==> src/rtl/multicycle_ctrl.sv <==
`default_nettype none
// ============================================================================
// multicycle_ctrl : multicycle ARM32 control FSM with RAM ready/wait handshake.
// Optional macro COND_EXEC_EN enables ARM condition-code evaluation.
// Rev 1.0
// ============================================================================
module multicycle_ctrl #(
  parameter int MEM_WAIT = 1,
  parameter int ALU_OP_W = 3
) (
  input  logic                clk,
  input  logic                rst_n,
  input  logic [6:0]          opcode,
  input  logic [3:0]          cond,
  input  logic [31:0]         status_reg,
  input  logic                mem_ready,
  output logic                waiting,
  output logic                wb_sel,
  output logic                sel_A,
  output logic                sel_B,
  output logic                sel_shift,
  output logic                w_en1,
  output logic                en_A,
  output logic                en_B,
  output logic                en_C,
  output logic                en_S,
  output logic                en_status,
  output logic [ALU_OP_W-1:0] ALU_op,
  output logic                load_ir,
  output logic                load_pc,
  output logic                load_addr,
  output logic                sel_addr,
  output logic                ram_w_en,
  output logic                halted,
  output logic                retire
);

  typedef enum logic [3:0] {
    ST_RESET      = 4'd0,
    ST_FETCH      = 4'd1,
    ST_FETCH_WAIT = 4'd2,
    ST_DECODE     = 4'd3,
    ST_EXECUTE    = 4'd4,
    ST_ALU        = 4'd5,
    ST_MEMORY     = 4'd6,
    ST_MEM_WAIT   = 4'd7,
    ST_WRITE_BACK = 4'd8,
    ST_HALT       = 4'd9
  } state_t;

  localparam logic [ALU_OP_W-1:0] OP_ADD = ALU_OP_W'(3'b000);
  localparam logic [ALU_OP_W-1:0] OP_SUB = ALU_OP_W'(3'b001);
  localparam logic [ALU_OP_W-1:0] OP_AND = ALU_OP_W'(3'b010);
  localparam logic [ALU_OP_W-1:0] OP_ORR = ALU_OP_W'(3'b011);
  localparam logic [ALU_OP_W-1:0] OP_XOR = ALU_OP_W'(3'b111);

  state_t     state;
  state_t     state_nx;
  logic [3:0] wait_cnt;
  logic       wb_retire;

  logic is_ls, is_str, is_ldr, is_dp, is_cmp, is_hlt, is_nop;
  logic cond_ok, skip, mem_done;
  logic [ALU_OP_W-1:0] alu_code;
  logic unused_status;

  assign is_ls    = opcode[6];
  assign is_str   = opcode[6:5] == 2'b10;
  assign is_ldr   = opcode[6:5] == 2'b11;
  assign is_dp    = ~opcode[6];
  assign is_cmp   = is_dp && (opcode[3:0] == 4'b1010);
  assign is_hlt   = opcode == 7'b0000001;
  assign is_nop   = opcode == 7'b0000000;
  assign mem_done = (wait_cnt == 4'd0) && mem_ready;

`ifdef COND_EXEC_EN
  function automatic logic cond_pass(input logic [3:0] c, input logic [3:0] nzcv);
    logic n, z, cf, v;
    n  = nzcv[3];
    z  = nzcv[2];
    cf = nzcv[1];
    v  = nzcv[0];
    case (c)
      4'h0:    return z;
      4'h1:    return !z;
      4'h2:    return cf;
      4'h3:    return !cf;
      4'h4:    return n;
      4'h5:    return !n;
      4'h6:    return v;
      4'h7:    return !v;
      4'h8:    return cf && !z;
      4'h9:    return !cf || z;
      4'hA:    return n == v;
      4'hB:    return n != v;
      4'hC:    return !z && (n == v);
      4'hD:    return z || (n != v);
      4'hE:    return 1'b1;
      default: return 1'b0;
    endcase
  endfunction

  assign cond_ok       = cond_pass(cond, status_reg[31:28]);
  assign unused_status = ^status_reg[27:0];
`else
  assign cond_ok       = 1'b1;
  assign unused_status = ^status_reg;
`endif

  assign skip = is_nop || (cond == 4'hF) || !cond_ok;

  always_comb begin
    alu_code = OP_ADD;
    if (is_dp) begin
      case (opcode[2:0])
        3'b000:         alu_code = OP_ADD;
        3'b001, 3'b010: alu_code = OP_SUB;
        3'b011:         alu_code = OP_AND;
        3'b100:         alu_code = OP_ORR;
        3'b101:         alu_code = OP_XOR;
        default:        alu_code = OP_ADD;
      endcase
    end
  end

  always_comb begin
    state_nx = state;
    case (state)
      ST_RESET:      state_nx = ST_FETCH;
      ST_FETCH:      state_nx = ST_FETCH_WAIT;
      ST_FETCH_WAIT: if (mem_ready) state_nx = ST_DECODE;
      ST_DECODE: begin
        if (is_hlt)    state_nx = ST_HALT;
        else if (skip) state_nx = ST_FETCH;
        else           state_nx = ST_EXECUTE;
      end
      ST_EXECUTE:    state_nx = ST_ALU;
      ST_ALU:        state_nx = is_ls ? ST_MEMORY : ST_WRITE_BACK;
      ST_MEMORY:     state_nx = ST_MEM_WAIT;
      ST_MEM_WAIT:   if (mem_done) state_nx = is_str ? ST_FETCH : ST_WRITE_BACK;
      ST_WRITE_BACK: state_nx = ST_FETCH;
      ST_HALT:       state_nx = ST_HALT;
      default:       state_nx = ST_RESET;
    endcase
  end

  // Outputs are registered from the next state so they are valid for the whole state.
  always_ff @(posedge clk or negedge rst_n) begin
    if (!rst_n) begin
      state     <= ST_RESET;
      wait_cnt  <= 4'd0;
      waiting   <= 1'b1;
      wb_sel    <= 1'b0;
      sel_A     <= 1'b0;
      sel_B     <= 1'b0;
      sel_shift <= 1'b0;
      w_en1     <= 1'b0;
      en_A      <= 1'b0;
      en_B      <= 1'b0;
      en_C      <= 1'b0;
      en_S      <= 1'b0;
      en_status <= 1'b0;
      ALU_op    <= '0;
      load_addr <= 1'b0;
      sel_addr  <= 1'b0;
      ram_w_en  <= 1'b0;
      halted    <= 1'b0;
      wb_retire <= 1'b0;
    end else begin
      state <= state_nx;
      if (state == ST_MEMORY)
        wait_cnt <= 4'(MEM_WAIT);
      else if ((state == ST_MEM_WAIT) && (wait_cnt != 4'd0))
        wait_cnt <= wait_cnt - 4'd1;

      waiting   <= state_nx inside {ST_RESET, ST_FETCH, ST_FETCH_WAIT,
                                    ST_DECODE, ST_MEM_WAIT, ST_HALT};
      en_A      <= (state_nx == ST_EXECUTE) && (is_ls || opcode[3]);
      en_B      <= (state_nx == ST_EXECUTE) && (is_ls || opcode[4]);
      en_S      <= (state_nx == ST_EXECUTE) && is_dp && opcode[4];
      sel_shift <= (state_nx == ST_EXECUTE) && is_dp && opcode[5];
      en_C      <= state_nx == ST_ALU;
      sel_A     <= (state_nx == ST_ALU) && is_dp && !opcode[3];
      sel_B     <= (state_nx == ST_ALU) && is_dp && !opcode[4];
      en_status <= (state_nx == ST_ALU) && is_cmp;
      ALU_op    <= (state_nx == ST_ALU) ? alu_code : '0;
      load_addr <= (state_nx == ST_FETCH) || (state_nx == ST_MEMORY);
      sel_addr  <= state_nx == ST_MEMORY;
      ram_w_en  <= (state_nx == ST_MEMORY) && is_str;
      wb_sel    <= (state_nx == ST_WRITE_BACK) && is_ldr;
      w_en1     <= (state_nx == ST_WRITE_BACK) && !is_cmp;
      wb_retire <= state_nx == ST_WRITE_BACK;
      halted    <= state_nx == ST_HALT;
    end
  end

  // Handshake-qualified strobes must land in the same cycle the input is seen.
  assign load_ir = (state == ST_FETCH_WAIT) && mem_ready;
  assign load_pc = load_ir;
  assign retire  = wb_retire
                 || ((state == ST_DECODE) && !is_hlt && skip)
                 || ((state == ST_MEM_WAIT) && mem_done && is_str);

endmodule
`default_nettype wire

==> config.mk <==
export PLATFORM = ihp-sg13g2
export DESIGN_NAME = multicycle_ctrl
export DESIGN_NICKNAME = d
export VERILOG_FILES = /design/src/rtl/multicycle_ctrl.sv
export SDC_FILE = /design/constraint.sdc
export NUM_CORES = 1
export LEC_CHECK = 0
export BUFFER_PORTS_ARGS = -buffer_cell sg13g2_buf_4
export CAP_MARGIN = 0
export CELL_PAD_IN_SITES_DETAIL_PLACEMENT = 0
export CELL_PAD_IN_SITES_GLOBAL_PLACEMENT = 1
export CORE_MARGIN = 17
export CORE_UTILIZATION = 32
export DETAILED_ROUTE_END_ITERATION = 8
export HOLD_SLACK_MARGIN = 0.02
export PLACE_DENSITY = 0.85
export SETUP_SLACK_MARGIN = 0.05
export SLEW_MARGIN = 0
export SYNTH_ARGS = -nofsm -noshare
export SYNTH_HDL_FRONTEND = slang
export SYNTH_SLANG_ARGS = --single-unit
==> constraint.sdc <==
create_clock -name clk -period 0.9 [get_ports clk]
set_input_delay 0.135 -clock clk [delete_from_list [all_inputs] [get_ports clk]]
set_output_delay 0.135 -clock clk [all_outputs]
set_load 0.01 [all_outputs]
Yosys cells after proc, flatten, opt, wreduce, memory -nomap -nowiden
Index checks and enable logic that the tools add are counted.

storage, ports and cells
  flip-flop bits (word level) = 27
  input bits = 46
  output and inout bits = 21
  logic and storage cells = 100

cells by class
  $add $sub $neg = 1
  eq/ne operators = 28
  multiplexer cells = 12
  bitwise operators = 1
  reductions and logical operators = 39

operator list
  cell                   count
  $pmux W4 S9            1
  $eq A4 B3 Y1 const B   8
  $mux W4                7
  $eq A4 B4 Y1 const B   6
  $logic_and A1 B1 Y1    20
  $eq A4 B2 Y1 const B   4
  $logic_not A4 Y1       3
  $pmux W3 S4            1
  $mux W3                3
  $eq A4 B1 Y1 const B   2
  $eq A7 B1 Y1 const B   1
  $logic_not A7 Y1       1
  $eq A3 B2 Y1 const B   2
  $eq A3 B3 Y1 const B   2
  $logic_or A1 B1 Y1     6
  $reduce_bool A6 Y1     1
  $eq A2 B2 Y1 const B   2
  $logic_not A1 Y1       4
  $reduce_bool A4 Y1     1
  $reduce_or A2 Y1       2
  $sub A4 B1 Y4 const B  1
  $eq A3 B1 Y1 const B   1
  $reduce_bool A2 Y1     1
  $not A1 Y1             1

Logic depth before layout (Yosys ltp)
Gate-level depths: netlist of the first run.

  depth after elaboration = 8
  gate-level depth with buffers = 6

Worst setup path before layout of the first run
OpenSTA, ideal clock, no wires.

  path kind = reg-to-reg
  from = register state[2]
  to = register wait_cnt[2]
  library setup time = 0.117 ns
  data arrival time = 0.856 ns
  path slack = -0.073 ns
  stages on the path, launching flop included = 7
  buffers on the path = 1
  cells stage by stage = dfrbpq_1 nand2b_1 or2_1 buf_2 nor3_2 mux2_1 and2_1

on the way
  longest elaborated chain between the ends = 3

ends and longest elaborated chain
  element                              line  source
  start: declaration                   57    state_t state;
  start signal: assignment             170   state <= state_nx;
  $eq A4 B3 Y1                         173   else if ((state == ST_MEM_WAIT) && (wait_cnt != 4'd0))
  $logic_and A1 B1 Y1                  173
  $reduce_bool A2 Y1 (no source line)  -
  end signal: assignment               172   wait_cnt <= 4'(MEM_WAIT);
  end signal: assignment               174   wait_cnt <= wait_cnt - 4'd1;
  end: declaration                     59    logic [3:0] wait_cnt;

Parallel ways exist; a longest one is shown, timed or not.
A chain may end at the register's enable or synchronous reset.

Worst setup path in the final report of the first run
  from = register wait_cnt[2]
  to = output port retire

on the way
  longest elaborated chain between the ends = 5

ends and longest elaborated chain
  element                            line  source
  $logic_not A4 Y1                   74    assign mem_done = (wait_cnt == 4'd0) && mem_ready;
  $logic_and A1 B1 Y1                74
  $logic_and A1 B1 Y1 (2 in series)  202   || ((state == ST_MEM_WAIT) && mem_done && is_str);
  $logic_or A1 B1 Y1                 202
  end: declaration                   35    output logic retire

Every way passes these cells.

==> impl_metrics.csv, run 1 <==
group,metric,value,unit
worst_setup_path,cp.arrival,1.08,ns
power,power_density,1160,nW/um2
placement,dp_hpwl,3.89,mm
worst_setup_path,crit_path_start_kind,"flop",
drt,routed_wl,5.32,mm
timing,min_period_over_period,1.35,
worst_setup_path,max_stage_delay,0.19,ns
yosys,yosys.area.top_type,"dfrbpq_1",
clock_tree,cts_max_level,2,
worst_setup_path,cp_num_cells,6,
power,swShare,0.250,
floorplanning,coreArea,6710,um2
hold_path,min_from,"opcode[6]",
drt,ant_nets,0,
worst_setup_path,worstPathBufferInverterCount,1,
floorplanning,io_pins,67,
timing,slew_headroom,0.920,
drt,firstDrtPassIters,4,
floorplanning,taps,0,
yosys,synth_seq_area_share,0.572,
grt,grt_max_degree,9,
power,leakagePower,0.223,uW
clock_tree,cts_root_buf,"buf_4",
timing,drv_fanout,0,
finish,n_fill_cell,378,
hold_path,hp-class,"in -> reg",
yosys,synthCells,131,
yosys,netlist_area,2310,um2
power,power_frac_clock,0.117,
yosys,ys_warn_count,1,
timing,grt_setup_unrepaired,"yes",
worst_setup_path,worst-setup-path-type,"reg -> out",
clock_tree,clockBufferDepth,2,
timing,fin_setup_tns,-3.32,ns
drt,dr_wl_metal4,231,um
grt,track_usage,0.0530,
timing,finClkSkew,0.00778,ns
power,internal_power,3120,uW
worst_setup_path,crit_path_max_fanout,2,
grt,grt_pass1_vias,1295,
yosys,synthesis.nets,177,
drt,wl_metal3,2.04,mm
clock_tree,path_clk_slew,0.05,ns
timing,setup-violations-final,27,
finish,syn_to_final_growth,54.7,%
grt,top_usage_layer,"Metal2",
placement,dpl_cell_area,3160,um2
yosys,synth_area_leaders,"dfrbpq_1 57%, nand2_1 3.8%, nor2_1 3.5%, nand2b_1 2.7%, nor2b_1 2.7%",
yosys,yosysMostFrequentCell,"dfrbpq_1",
grt,overflow,0,
yosys,synthFlopType,"dfrbpq_1",
worst_setup_path,crit_path_cell_trace,"nor4_2, and2_2, nand3_1, o21ai_1, a21o_1, buf_8",
drt,metal2_length,3.04,mm
worst_setup_path,crit_family,"simple AND/OR/NAND/NOR gates",
worst_setup_path,worstReg2RegStart,"wait_cnt[2]$_DFFE_PN0P_",
floorplanning,die_h,119,um
worst_setup_path,cpMaxStageDelayCell,"dfrbpq_2",
finish,nets,280,
timing,maxSlewViolCount,0,
timing,worstMarginPinSlew,0.202,ns
worst_setup_path,rr_worst_depth,6,
finish,reg_top3,"state: 4 flops, wait_cnt: 4 flops, ALU_op: 3 flops",
worst_setup_path,r2r-end,"load_addr$_DFF_PN0_",
grt,grt_use_metal4,0.00468,
grt,grt_pass1_wl,8.38,mm
placement,pre_cts_ws,-0.157,ns
hold_path,min_to,"en_S$_DFF_PN0_",
clock_tree,numClockSinks,27,
hold_path,hold_depth,2,
floorplanning,core.rowCount,21,
drt,routed_via_density,5.42,
yosys,synth_top_area_share,0.572,
timing,hold_viol,0,
floorplanning,initial_core_util,0.345,
grt,metal2_usage,0.145,
power,power_switching,1040,uW
drt,drt_iter0_drc,94,
power,ir_worst_vdd,13.5,mV
clock_tree,cts_buffers,5,
drt,vias,1274,
placement,gp_congestion,0.438,
floorplanning,die-area,14200,um2
worst_setup_path,cp.required,0.76,ns
timing,max_freq,824,MHz
yosys,ys_top_cells_by_count,"27 x dfrbpq_1, 12 x nand2_1, 11 x inv_1, 11 x nor2_1",
clock_tree,clkLatencyLatePin,0.20,ns
timing,finalWorstSetupSlack,-0.313,ns
outcome,violations,"setup timing",
finish,drive_gt1_frac,0.396,
floorplanning,fp.dieW,119,um
yosys,netlist-cell-type-count,29,
grt,grtUsagemetal3,0.0724,
timing,post-route-min-period,1.21,ns
power,p_comb_frac,0.396,
power,power,4170,uW
placement,io_buffers,34,
grt,antenna_found_initial,0,
finish,num_antenna_cells,0,
yosys,ys_ff_latch,27,
clock_tree,hold_buffers,0,
drt,drc_errors,0,
worst_setup_path,critPathCaptureType,"output port",
run,cap_viol_max_count,0,
finish,design_area,3580,um2
yosys,postSynthAreaPerCell,17.7,um2
worst_setup_path,r2r_setup_slack,-0.27,ns
power,seq_power_share,0.487,
clock_tree,cts_tree,"done",
outcome,status,"finished, violations left",
drt,wl_per_cell,22.6,um
-- final cells by class --
class	instances	area, um2	share of cell area
clock inverter	1	5.44	0.00152
multi-input combinational	90	983	0.275
clock buffer	7	87.1	0.0243
timing repair buffer	99	1110	0.310
inverter	11	59.9	0.0167
sequential	27	1330	0.373
-- metal layers --
metal   part of all wire  vias up
Metal5           0.00038        -
Metal4             0.043        2
Metal3              0.38       44
Metal2              0.57      560
Metal1                 -      668
-- worst max-delay path by stage --
stage	end	startpoint	slack [ns]
floorplan	wait_cnt[2]$_DFFE_PN0P_	state[3]$_DFF_PN0_	-0.05
global placement	load_addr$_DFF_PN0_	opcode[1]	-0.16
detailed placement	retire	wait_cnt[3]$_DFFE_PN0P_	-0.16
CTS	retire	wait_cnt[2]$_DFFE_PN0P_	-0.33
global route	retire	wait_cnt[1]$_DFFE_PN0P_	-0.40
finish	retire	wait_cnt[2]$_DFFE_PN0P_	-0.31
-- cell usage in the layout, fill, tap and decap left out, types with 4 or more instances in the layout --
cell type  count
nor2_1         6
o21ai_1        6
a21o_1         4
dfrbpq_2       6
a21oi_1        4
nand2b_1       7
buf_8          8
dfrbpq_1      21
nand2_1        9
buf_4         37
and2_1         4
inv_1         12
nor3_2         4
buf_2         15
buf_1         46
nor2b_2        5
or2_1          4
nor2_2         6
-- cells by family after synthesis --
| group | count (synthesis) | share of synthesized area |
|---|---|---|
| multiplexers | 2 | 0.0157 |
| AND/OR/NAND/NOR | 67 | 0.276 |
| flip-flops | 27 | 0.572 |
| AO/OA/AOI/OAI | 20 | 0.0910 |
| buffers and inverters | 14 | 0.0392 |
| XOR/XNOR | 1 | 0.00627 |
-- power groups by stage --
stage	logic (uW)	clock network, uW	registers, uW
3_5_place_dp	1160	0	2060
5_1_grt	1800	542	2040
6_report	1650	489	2030
4_1_cts	1360	499	2020
2_1_floorplan	505	0	2110
3_3_place_gp	1150	0	2060
-- through the flow --
stage / hold WS [ns] / util / instances
6_report: 0.0992 / 0.534 / 235
5_1_grt: 0.0897 / 0.534 / 235
3_3_place_gp: 0.302 / 0.472 / 213
2_1_floorplan: 0.188 / - / 131
4_1_cts: 0.0927 / 0.507 / 231
3_5_place_dp: 0.301 / 0.472 / 213
-- what timing repair did --
item | CTS | global route
endpoints found under the hold margin | 0 | 0
pin swaps | 12 | 9
resized for setup | 21 | 26
endpoints found under the setup margin | 26 | 29
setup buffers | 12 | 7
-- worst reg2reg max path, delay by kind of cell (launching register included) --
family                 cells  stage delay [ns]
AOI/OAI and AO/OA          3             0.43
DFF                        1             0.19
and+or+nand+nor            2             0.32
buffers and inverters      1             0.11
Note: power is estimated with default switching activity, not from simulation.
==> run 2, diff against run 1 <==
--- a/config.mk
+++ b/config.mk
@@ -13,6 +13,7 @@
 export CORE_UTILIZATION = 32
 export DETAILED_ROUTE_END_ITERATION = 8
 export HOLD_SLACK_MARGIN = 0.02
+export MAX_ROUTING_LAYER = Metal4
 export PLACE_DENSITY = 0.85
 export SETUP_SLACK_MARGIN = 0.05
 export SLEW_MARGIN = 0
==> run 2 against run 1 <==
  * The run still ends with setup timing unresolved
  * Clock power hardly changed
  * Power is 0.11% lower
  * Routed wire length unchanged
  * Worst hold slack hardly changed
  * Critical path type unchanged
  * Highest routed layer is now Metal4
==> impl_metrics.csv, run 2 (synthesis results as in run 1) <==
group,metric,value,unit
finish,drive_gt1_frac,0.396,
clock_tree,numClockSinks,27,
power,power,4160,uW
finish,reg_top3,"state: 4 flops, wait_cnt: 4 flops, ALU_op: 3 flops",
finish,design_area,3580,um2
floorplanning,io_pins,67,
worst_setup_path,cp.required,0.76,ns
finish,num_antenna_cells,0,
power,ir_worst_vdd,13.6,mV
placement,dpl_cell_area,3160,um2
floorplanning,die_h,119,um
timing,hold_viol,0,
placement,dp_hpwl,3.89,mm
timing,drv_fanout,0,
floorplanning,taps,0,
finish,syn_to_final_growth,54.7,%
drt,routed_via_density,5.53,
worst_setup_path,cp.arrival,1.09,ns
drt,wl_metal3,2.04,mm
outcome,violations,"setup timing",
timing,finClkSkew,0.00582,ns
timing,post-route-min-period,1.22,ns
floorplanning,core.rowCount,21,
finish,final_cell_mix,"46 x buf_1, 37 x buf_4, 21 x dfrbpq_1, 15 x buf_2, 12 x inv_1",
drt,vias,1300,
floorplanning,coreArea,6710,um2
floorplanning,initial_core_util,0.345,
placement,gp_congestion,0.534,
clock_tree,cts_max_level,2,
run,cap_viol_max_count,0,
drt,ant_nets,0,
power,power_density,1160,nW/um2
finish,multi_input_area,983,um2
worst_setup_path,critPathCaptureType,"output port",
timing,setup-violations-final,27,
grt,antenna_found_initial,0,
power,leakagePower,0.223,uW
grt,grt_pass1_vias,1304,
worst_setup_path,worst-setup-path-type,"reg -> out",
drt,dr_wl_metal4,311,um
drt,firstDrtPassIters,4,
finish,final_common_cell,"buf_1",
timing,maxSlewViolCount,0,
placement,io_buffers,34,
timing,slew_headroom,0.920,
timing,worstMarginPinSlew,0.200,ns
timing,finalWorstSetupSlack,-0.324,ns
clock_tree,cts_root_buf,"buf_4",
drt,drc_errors,0,
grt,grt_pass1_wl,8.40,mm
drt,drt_iter0_drc,85,
finish,utilization,0.534,
drt,wl_per_cell,22.6,um
finish,nets,280,
worst_setup_path,crit_path_start_kind,"flop",
clock_tree,clkLatencyLatePin,0.20,ns
clock_tree,clockBufferDepth,2,
outcome,status,"finished, violations left",
finish,regArea,1330,um2
grt,grt_max_degree,9,
timing,min_period_over_period,1.36,
timing,grt_setup_unrepaired,"yes",
floorplanning,die-area,14200,um2
floorplanning,fp.dieW,119,um
grt,track_usage,0.0736,
worst_setup_path,crit_path_max_fanout,2,
drt,metal2_length,2.97,mm
clock_tree,path_clk_slew,0.05,ns
finish,n_fill_cell,378,
hold_path,hp-class,"in -> reg",
clock_tree,cts_tree,"done",
grt,overflow,0,
timing,max_freq,817,MHz
clock_tree,cts_buffers,5,
timing,fin_setup_tns,-3.33,ns
drt,routed_wl,5.32,mm
## run 2: cell type report
type,instances,share of cell area
clock buffer,7,0.0243
multi-input combinational,90,0.275
clock inverter,1,0.00152
inverter,11,0.0167
sequential,27,0.373
timing repair buffer,99,0.310
## run 2: worst paths after layout
path,startpoint,end,slack [ns],cells past startpoint
max in group asynchronous,rst_n,sel_addr$_DFF_PN0_,0.50,2
min in group asynchronous,rst_n,ALU_op[1]$_DFF_PN0_,0.13,1
setup reg to reg,wait_cnt[2]$_DFFE_PN0P_,load_addr$_DFF_PN0_,-0.27,6
hold reg to reg,wait_cnt[3]$_DFFE_PN0P_,wait_cnt[3]$_DFFE_PN0P_,0.40,3
setup / recovery,wait_cnt[2]$_DFFE_PN0P_,retire,-0.32,6
hold / removal,opcode[6],en_S$_DFF_PN0_,0.1,2
## run 2: critical path: stages, from the launching register on
cell and delay [ns]:
dfrbpq_2 0.19, nor4_2 0.17, and2_2 0.15, nand3_1 0.08, o21ai_1 0.10, a21o_1 0.12, buf_8 0.08
## run 2: routing by layer
metal   share of wire  vias up  global-route usage
Metal3           0.38       51              0.0724
Metal5              0        -                   -
Metal4          0.058        0             0.00468
Metal2           0.56      580               0.144
Metal1              -      669                   -
## run 2: per-stage QoR
| step | worst slack [ns] | hold slack [ns] | std cells |
|---|---|---|---|
| after floorplan | -0.0451 | 0.188 | 131 |
| after global placement | -0.159 | 0.302 | 213 |
| after detailed placement | -0.157 | 0.301 | 213 |
| after CTS | -0.330 | 0.0927 | 231 |
| after global routing | -0.403 | 0.0897 | 235 |
| final | -0.324 | 0.0992 | 235 |
## run 2: timing repair
action	CTS	global route
setup buffers	12	7
hold buffers	0	0
cloned	0	0
resized for setup	21	26
pin swaps	12	9
endpoints found under the hold margin	0	0
setup endpoints to repair	26	29
## run 2: where the power goes
group / total (uW) / internal [uW] / switching, uW
Clock: 490 / 234 / 256
Sequential: 2030 / 1960 / 63.5
Combinational: 1650 / 926 / 720
